[config.mk]
export PLATFORM = ihp-sg13g2
export DESIGN_NAME = delay_pipe_sink
export DESIGN_NICKNAME = d
export VERILOG_FILES = /design/src/rtl/delay_pipe_sink.sv
export SDC_FILE = /design/constraint.sdc
export NUM_CORES = 1
export LEC_CHECK = 0
export ABC_AREA = 1
export BUFFER_PORTS_ARGS = -buffer_cell sg13g2_buf_2
export CAP_MARGIN = 20
export CORE_MARGIN = 22
export CORE_UTILIZATION = 52
export CTS_CLUSTER_DIAMETER = 150
export DETAILED_ROUTE_END_ITERATION = 8
export PLACE_DENSITY = 0.8
export SLEW_MARGIN = 20
export SYNTH_ARGS = -nofsm -noshare
export SYNTH_HDL_FRONTEND = slang
export SYNTH_SLANG_ARGS = --single-unit
[constraint.sdc]
create_clock -name clk -period 1.28 [get_ports clk]
set_input_delay 0.128 -clock clk [delete_from_list [all_inputs] [get_ports clk]]
set_output_delay 0.128 -clock clk [all_outputs]
set_load 0.005 [all_outputs]
[src/rtl/delay_pipe_sink.sv]
// delay_pipe_sink: credit-gated receive FIFO that terminates a
// fixed-latency, non-stallable delay pipe.
module delay_pipe_sink #(
  parameter  int N  = 5,
  parameter  int W  = 32,
  parameter  int D  = N + 2,
  localparam int CW = $clog2(D + 1),
  localparam int PW = (D > 1) ? $clog2(D) : 1
) (
  input  logic          clk,
  input  logic          rst,
  output logic          issue_rdy,
  input  logic          issue,
  input  logic          in_vld,
  input  logic [W-1:0]  in,
  output logic          out_vld,
  output logic [W-1:0]  out,
  input  logic          out_rdy,
  output logic [CW-1:0] credit_r,
  output logic          err_r
);

  if (D < 1 || N < 0) begin : g_bad_param
    $error("delay_pipe_sink: need D >= 1 and N >= 0");
  end

  logic [CW-1:0] credit_q, credit_d;
  logic [CW-1:0] cnt_q, cnt_d;
  logic [PW-1:0] wr_q, wr_d;
  logic [PW-1:0] rd_q, rd_d;
  logic          err_q, err_d;
  logic [W-1:0]  mem_q [D];

  logic pop, full, push_ok;
  logic iss_ok, iss_bad, ovf;

  function automatic logic [PW-1:0] nxt(input logic [PW-1:0] p);
    return (p == PW'(D - 1)) ? '0 : p + PW'(1);
  endfunction

  assign issue_rdy = credit_q != '0;
  assign out_vld   = cnt_q != '0;
  assign full      = cnt_q == CW'(D);
  assign pop       = out_vld & out_rdy;
  // a full FIFO still accepts when the head leaves on the same edge
  assign push_ok   = in_vld & (~full | pop);
  assign iss_ok    = issue & issue_rdy;
  assign iss_bad   = issue & ~issue_rdy;
  assign ovf       = pop & ~iss_ok & (credit_q == CW'(D));
  assign out       = mem_q[rd_q];
  assign credit_r  = credit_q;
  assign err_r     = err_q;

  always_comb begin
    credit_d = credit_q;
    cnt_d    = cnt_q;
    wr_d     = wr_q;
    rd_d     = rd_q;
    err_d    = err_q;
    unique case (1'b1)
      iss_ok & ~pop:        credit_d = credit_q - CW'(1);
      pop & ~iss_ok & ~ovf: credit_d = credit_q + CW'(1);
      default: ;
    endcase
    unique case (1'b1)
      push_ok & ~pop: cnt_d = cnt_q + CW'(1);
      pop & ~push_ok: cnt_d = cnt_q - CW'(1);
      default: ;
    endcase
    if (push_ok) wr_d = nxt(wr_q);
    if (pop)     rd_d = nxt(rd_q);
    err_d = err_q | iss_bad | (in_vld & ~push_ok) | ovf;
  end

  always_ff @(posedge clk) begin
    if (rst) begin
      credit_q <= CW'(D);
      cnt_q    <= '0;
      wr_q     <= '0;
      rd_q     <= '0;
      err_q    <= 1'b0;
    end else begin
      credit_q <= credit_d;
      cnt_q    <= cnt_d;
      wr_q     <= wr_d;
      rd_q     <= rd_d;
      err_q    <= err_d;
    end
  end

  always_ff @(posedge clk) begin
    if (push_ok) mem_q[wr_q] <= in;
  end

`ifndef SYNTHESIS
  int infl_q;
  always_ff @(posedge clk) begin
    if (rst) infl_q <= 0;
    else     infl_q <= infl_q + int'(iss_ok) - int'(in_vld);
    if (!rst && !err_q)
      assert (int'(credit_q) + int'(cnt_q) + infl_q == D)
        else $error("credit + occupancy + in-flight != D");
  end
`endif

endmodule

==> metrics.md, run 1 <==
| Metric | Value |
|---|---|
| Setup ws final | `-0.09527 ns` |
| TritonCTS Buffers | `39` |
| Post-synthesis cell type count | `23` |
| # setup viols final | `32` |
| Die ar. | `0.05951 sq mm` |
| Synth Cell Area | `0.02079 sq mm` |
| Ports | `75` |
| Max-fanout violation count | `0` |
| TritonCTS clock tree | `built` |
| Die H | `244.0 microns` |
| Die W | `244.0 microns` |
| Area leader, netlist | `dfrbpq_1` |
| Core Area | `0.03925 sq mm` |
| Worst skew pair latency | `0.29 ns` |
| Pleak | `989.4 nW` |
| Post-synthesis sequential area ratio | `56.55%` |
| Clock Skews | `0.007067 ns` |
| Avg Cell Area, Syn | `16.04 sq um` |
| HP Class | `input pin to flop` |
| Maximum fanout along the worst path | `8` |
| Worst relative slew slack | `90.78%` |
| First-pass GRT wire length | `63.24 mm` |
| All-Layer GR Usage | `8.867%` |
| Setup CP Type | `flop to output port` |
| H-tree depth | `3` |
| Via count | `9757` |
| Critical path required time | `1.15 ns` |
| DRT Wirelength | `40.58 mm` |
| Pin count of the biggest net entering global routing | `9` |
| Initial antenna violation count | `0` |
| Clock Root Buffer | `buf_8` |
| Count of final max-slew check failures | `0` |
| Most area-consuming cells after synthesis | `dfrbpq_1 57%, o21ai_1 15%, nand2_1 9.8%` |
| CP Capture Type | `output port` |
| Setup TNS | `-1.727 ns` |
| Vias in the first global route | `9731` |
| Max_cap viols | `0` |
| Syn Inst Count | `1296` |
| Slew of the pin with the lowest slew margin | `0.2312 ns` |
| Leading cell type by number of instances after synthesis | `o21ai_1` |
| Max Fclk | `727.1 MHz` |
| Startpoint types | `flop` |
| Clock slew at reported path FFs | `0.02 ns` |
| Drt pass-1 iters | `5` |
| Power Dens Cells | `844.1 mW/mm^2` |
| Placer Congestion | `0.4993` |
| Synth-to-Final Area Change | `28.09%` |
| PortBufs | `74` |
| Tcrit/Tclk final | `107.4%` |
| RSZ-0062 raised after global routing | `yes` |
| # diodes | `0` |
| Final-stage net count | `1780` |
| Util after Layout | `67.85%` |
| Grt total ovfl | `0` |
| Fin. Hold Viols | `0` |
| Yosys warns | `1` |
| Synthesized flop and latch total | `240` |
| Clock buffer depth | `3` |
| Clk sinks | `240` |
| Tap cells | `0` |
| Post-synth top cells | `343 x o21ai_1, 281 x nand2_1, 240 x dfrbpq_1, 92 x a21oi_1, 89 x nor2_1` |
| VDD IR max | `14.92 mV` |
| Via density | `5.598` |
| Synth Flop Type | `dfrbpq_1` |
| DP HPWL | `29.49 mm` |
| Fraction of layout cells with a size suffix above 1 | `18.13%` |
| Yosys top cell area share | `56.55%` |
| Drt wl/cell | `23.28 microns` |
| Worst Path Arrival | `1.25 ns` |
| Min Tclk post-route | `1.375 ns` |
| Filler Cells Inserted | `1817` |
| Drt initial violations | `516` |
| Violated checks | `negative setup slack` |
| Rows | `52` |
| Routed Antenna Nets | `0` |
| Outcome | `complete, but fails checks` |
| Initial Utilization | `52.97%` |
| DRC viols | `0` |
==> kinds of logic after synthesis <==
| kind of cell | Yosys count | synth area share (%) |
|---|---|---|
| buffers and inverters | 175 | 7.985 |
| AOI/OAI and AO/OA | 443 | 19.42 |
| xor gates and xnor gates | 1 | 0.06982 |
| and+or+nand+nor | 436 | 15.94 |
| other | 1 | 0.03491 |
| DFF | 240 | 56.55 |
==> cell type report <==
type                            instances  area [sq um]  share of cell area, %
Sequential cell                       240         11760                  44.18
Multi-Input combinational cell        880          7677                  28.83
Timing Repair Buffer                  262          3311                  12.43
Tie cell                              240          1742                  6.540
Clock buffer                           41          1664                  6.247
Inverter                               80         473.6                  1.778
==> state kept, by name, indices dropped and copies added (netlist names), named ones only <==
| register | flops |
|---|---|
| wr_q | 3 |
| credit_r | 3 |
| rd_q | 3 |
| err_r | 1 |
| mem_q | 224 |
| cnt_q | 3 |
==> layer usage <==
layer / track usage, % / vias up / routed length, microns
Metal5: 0 / - / 0
Metal4: 0.08152 / 0 / 1278
Metal3: 13.59 / 220 / 16930
Metal2: 22.81 / 4396 / 22370
Metal1: - / 5141 / -
==> power by group <==
part	switching, mW	total (mW)	internal, mW
sequential	0.551	12.7	12.1
combinational	1.86	3.49	1.63
clock	2.17	6.31	4.14
total	4.58	22.5	17.9
==> metrics by stage <==
step / worst slack, ns / cells / total power, mW / instance area (sq um) / hold WS [ns]
after global placement: 0.08299 / 1687 / 15.40 / 23620 / 0.2770
final: -0.09527 / 1743 / 22.48 / 26630 / 0.05712
after detailed placement: -0.08943 / 1689 / 15.57 / 23640 / 0.2807
after global routing: -0.1947 / 1743 / 23.28 / 26630 / 0.03109
after floorplan: 0.3411 / 1535 / 14.45 / 22530 / 0.2654
after CTS: -0.1176 / 1736 / 22.31 / 26140 / 0.03341
==> cell usage in the layout (no fill, tap or decap), types with 2 or more instances in the layout <==
cell type,instances
a21oi_2,23
a21oi_1,70
buf_4,26
a22oi_1,7
buf_8,42
buf_16,44
dfrbpq_1,236
nor2b_2,8
nor3_2,18
tiehi,240
inv_2,2
inv_1,76
nand3_1,6
nor2_1,83
buf_2,124
nand2_2,13
nor3_1,9
o21ai_1,343
nand2_1,279
dfrbpq_2,4
buf_1,67
nor2_2,9
nor2b_1,9
==> worst paths after layout <==
path	cells past startpoint	from	slack (ns)	to
max	9	flop	-0.1	out[25]
min	3	issue	0.06	err_r$_SDFF_PP0_
max reg2reg	10	cnt_q[1]$_SDFFE_PP0P_	0.08	mem_q[3][11]$_DFFE_PP_
min reg2reg	2	mem_q[1][7]$_DFFE_PP_	0.29	mem_q[1][7]$_DFFE_PP_
==> worst max-delay path: stages (launching register included) <==
cell and delay, ns:
dfrbpq_2 0.20, buf_8 0.09, buf_16 0.09, buf_16 0.08, buf_16 0.07, nor2b_1 0.05, a21oi_1 0.04, o21ai_1 0.12
nor2b_2 0.13, buf_2 0.08
==> repair_timing <==
item,4_1_cts,5_1_grt
gates resized for setup,107,91
setup buffers,6,9
pin swaps,28,41
setup endpoints to repair,32,182
hold buffers,0,0
No activity file was read; power rests on OpenSTA's default activity.
==> run 2, diff against run 1 <==
Settings changed: ABC_AREA 1 to unset, CAP_MARGIN 20 to 25.
==> metrics.md, run 2 <==
| Metric | Value |
|---|---|
| Outcome | `complete, but fails checks` |
| Violated checks | `negative setup slack` |
| Max_cap viols | `0` |
| DRT Wirelength | `33.30 mm` |
| Routed Antenna Nets | `0` |
| Most frequent cells in the layout | `255 x mux2_1, 240 x tiehi, 238 x dfrbpq_1` |
| Worst skew pair latency | `0.29 ns` |
| Tcrit/Tclk final | `105.9%` |
| First-pass GRT wire length | `52.01 mm` |
| HP Class | `input pin to flop` |
| Metal4 WL | `373 microns` |
| Fin. Hold Viols | `0` |
| Setup CP Type | `flop to output port` |
| Die ar. | `0.05932 sq mm` |
| DRC viols | `0` |
| Top reg by flops | `mem_q` |
| Multiplexer share of the synthesized area | `28.41%` |
| Most common cell after layout, fill and taps aside | `mux2_1` |
| Max reg flops | `224` |
| Grt total ovfl | `0` |
| Setup TNS | `-1.227 ns` |
| Hold Slack | `0.08282 ns` |
| Initial Utilization | `52.89%` |
| Area leader, netlist | `dfrbpq_1` |
| Worst Path Arrival | `1.23 ns` |
| TritonCTS Buffers | `39` |
| VDD IR max | `22.34 mV` |
| Leading cell type by number of instances after synthesis | `mux2_1` |
| Main combinational cell family by area after synthesis | `multiplexers` |
| DP HPWL | `24.47 mm` |
| Fraction of layout cells with a size suffix above 1 | `17.44%` |
| Critical path required time | `1.15 ns` |
| # diodes | `0` |
| TritonCTS clock tree | `built` |
| Via density | `5.671` |
| Reg-to-reg startpoint | `wr_q[0]$_SDFFE_PP0P_` |
| Die H | `243.6 microns` |
| Post-synthesis sequential area ratio | `56.78%` |
| Clock slew at reported path FFs | `0.03 ns` |
| Pin count of the biggest net entering global routing | `9` |
| Post-synthesis cell type count | `30` |
| All-Layer GR Usage | `7.487%` |
| Yosys warns | `1` |
| Initial antenna violation count | `0` |
| Setup ws final | `-0.07563 ns` |
| Metal3 wire length | `14.62 mm` |
| Rows | `52` |
| Synthesized flop and latch total | `240` |
| Drt initial violations | `222` |
| Maximum fanout along the worst path | `6` |
| CP Capture Type | `output port` |
| Post-synth top cells | `257 x mux2_1, 240 x dfrbpq_1, 64 x buf_1, 48 x a21oi_1, 43 x o21ai_1` |
| H-tree depth | `3` |
| Clock Root Buffer | `buf_8` |
| Die W | `243.6 microns` |
| Drt wl/cell | `27.52 microns` |
| Startpoint types | `flop` |
| Post-synthesis compound-gate area fraction | `4.687%` |
| Simple-Gate Fraction of Synth Area | `5.056%` |
| Synth-to-Final Area Change | `23.63%` |
| Min Tclk post-route | `1.356 ns` |
| Power Dens Cells | `815.3 mW/mm^2` |
| XOR/XNOR Fraction of Synth Area | `0%` |
| Tap cells | `0` |
| Core Area | `0.03915 sq mm` |
| Count of final max-slew check failures | `0` |
| Synth Flop Type | `dfrbpq_1` |
| Clk sinks | `240` |
| RSZ-0062 raised after global routing | `yes` |
| Hold_sp | `in[21]` |
| Slew of the pin with the lowest slew margin | `0.2916 ns` |
| FF-to-FF setup slack | `0.06 ns` |
| DP Worst Slack | `0.06066 ns` |
| Avg Cell Area, Syn | `24.25 sq um` |
| Pleak | `1063 nW` |
| Max Fclk | `737.7 MHz` |
| Most area-consuming cells after synthesis | `dfrbpq_1 57%, mux2_1 23%, mux4_1 5.9%` |
| Worst relative slew slack | `88.37%` |
| Placer Congestion | `0.4996` |
| Wire length on Metal2 | `18.30 mm` |
| Via count | `6862` |
| Ports | `75` |
| Max-fanout violation count | `0` |
| Synth Cell Area | `0.02071 sq mm` |
| Tot Pwr | `20.87 mW` |
| PortBufs | `74` |
| Final-stage net count | `1247` |
| Drt pass-1 iters | `4` |
| Clock buffer depth | `3` |
| Syn Inst Count | `854` |
| Vias in the first global route | `7597` |
| Clock Skews | `0.005298 ns` |
| Yosys top cell area share | `56.78%` |
| # setup viols final | `32` |
run 2: changes by cell type in the layout (fill, tap and decap cells not counted), moves of 9 or more:
cell     change
inv_1       -68
nor3_2      -17
nand2_2     -12
buf_1       -37
nor2_2       -9
nand2_1    -241
o21ai_1    -300
a21oi_2     -12
nor2b_1     +24
mux4_1      +32
buf_2       -37
a21oi_1     -32
nor2_1      -75
mux2_1     +255
run 2: power breakdown:
part | internal [mW] | switching (mW)
registers | 11.8 | 0.442
logic | 1.52 | 0.877
clock network | 4.14 | 2.14
run 2: timing repair:
| action | in CTS | in global routing |
|---|---|---|
| hold buffers | 0 | 1 |
| gates resized for setup | 51 | 11 |
| pin swaps | 4 | 8 |
| gates cloned | 0 | 0 |
| endpoints found under the hold margin | 0 | 1 |
| setup buffers | 5 | 3 |
| setup endpoints to repair | 32 | 64 |
run 2: area by class of cell:
cell class,instances,area (sq um)
fill,1708,13550
multi-input combinational,507,7980
clock buffer,41,1664
timing repair buffer,174,2411
sequential,240,11760
tie,240,1742
inverter,8,43.55
run 2: layer usage:
| layer | global-route usage [%] | vias to the layer above | share of wire (%) |
|---|---|---|---|
| Metal5 | 0 | - | 0 |
| Metal4 | 0.05210 | 0 | 1.1 |
| Metal3 | 11.89 | 66 | 44 |
| Metal2 | 18.76 | 3057 | 55 |
| Metal1 | - | 3739 | - |
run 2: worst paths after layout:
path | to | cells after the start
worst min-delay path | mem_q[6][21]$_DFFE_PP_ | 2
worst max register to register | mem_q[3][20]$_DFFE_PP_ | 5
worst min register to register | mem_q[2][2]$_DFFE_PP_ | 1
worst max-delay path | out[7] | 5
run 2: cells by family (layout without fill, tap and decap cells):
family,after synthesis,after routing
other,1,240
AO/OA/AOI/OAI,102,102
AND/OR/NAND/NOR,116,116
buffers and inverters,106,223
multiplexers,289,289
flip-flops,240,240
run 2: worst max-delay path, stage by stage, from the launching register on:
cell and delay, ns:
dfrbpq_2 0.25, buf_8 0.12, buf_4 0.12, mux4_1 0.23, mux2_1 0.13, buf_2 0.08
run 2: metrics by stage:
stage	std cells	cell area, sq um	utilization [%]
finish	1210	25600	65.38
global route	1210	25600	65.38
CTS	1206	25490	65.11
detailed placement	1160	23300	59.51
global placement	1160	23300	59.51
floorplan	1093	22440	-
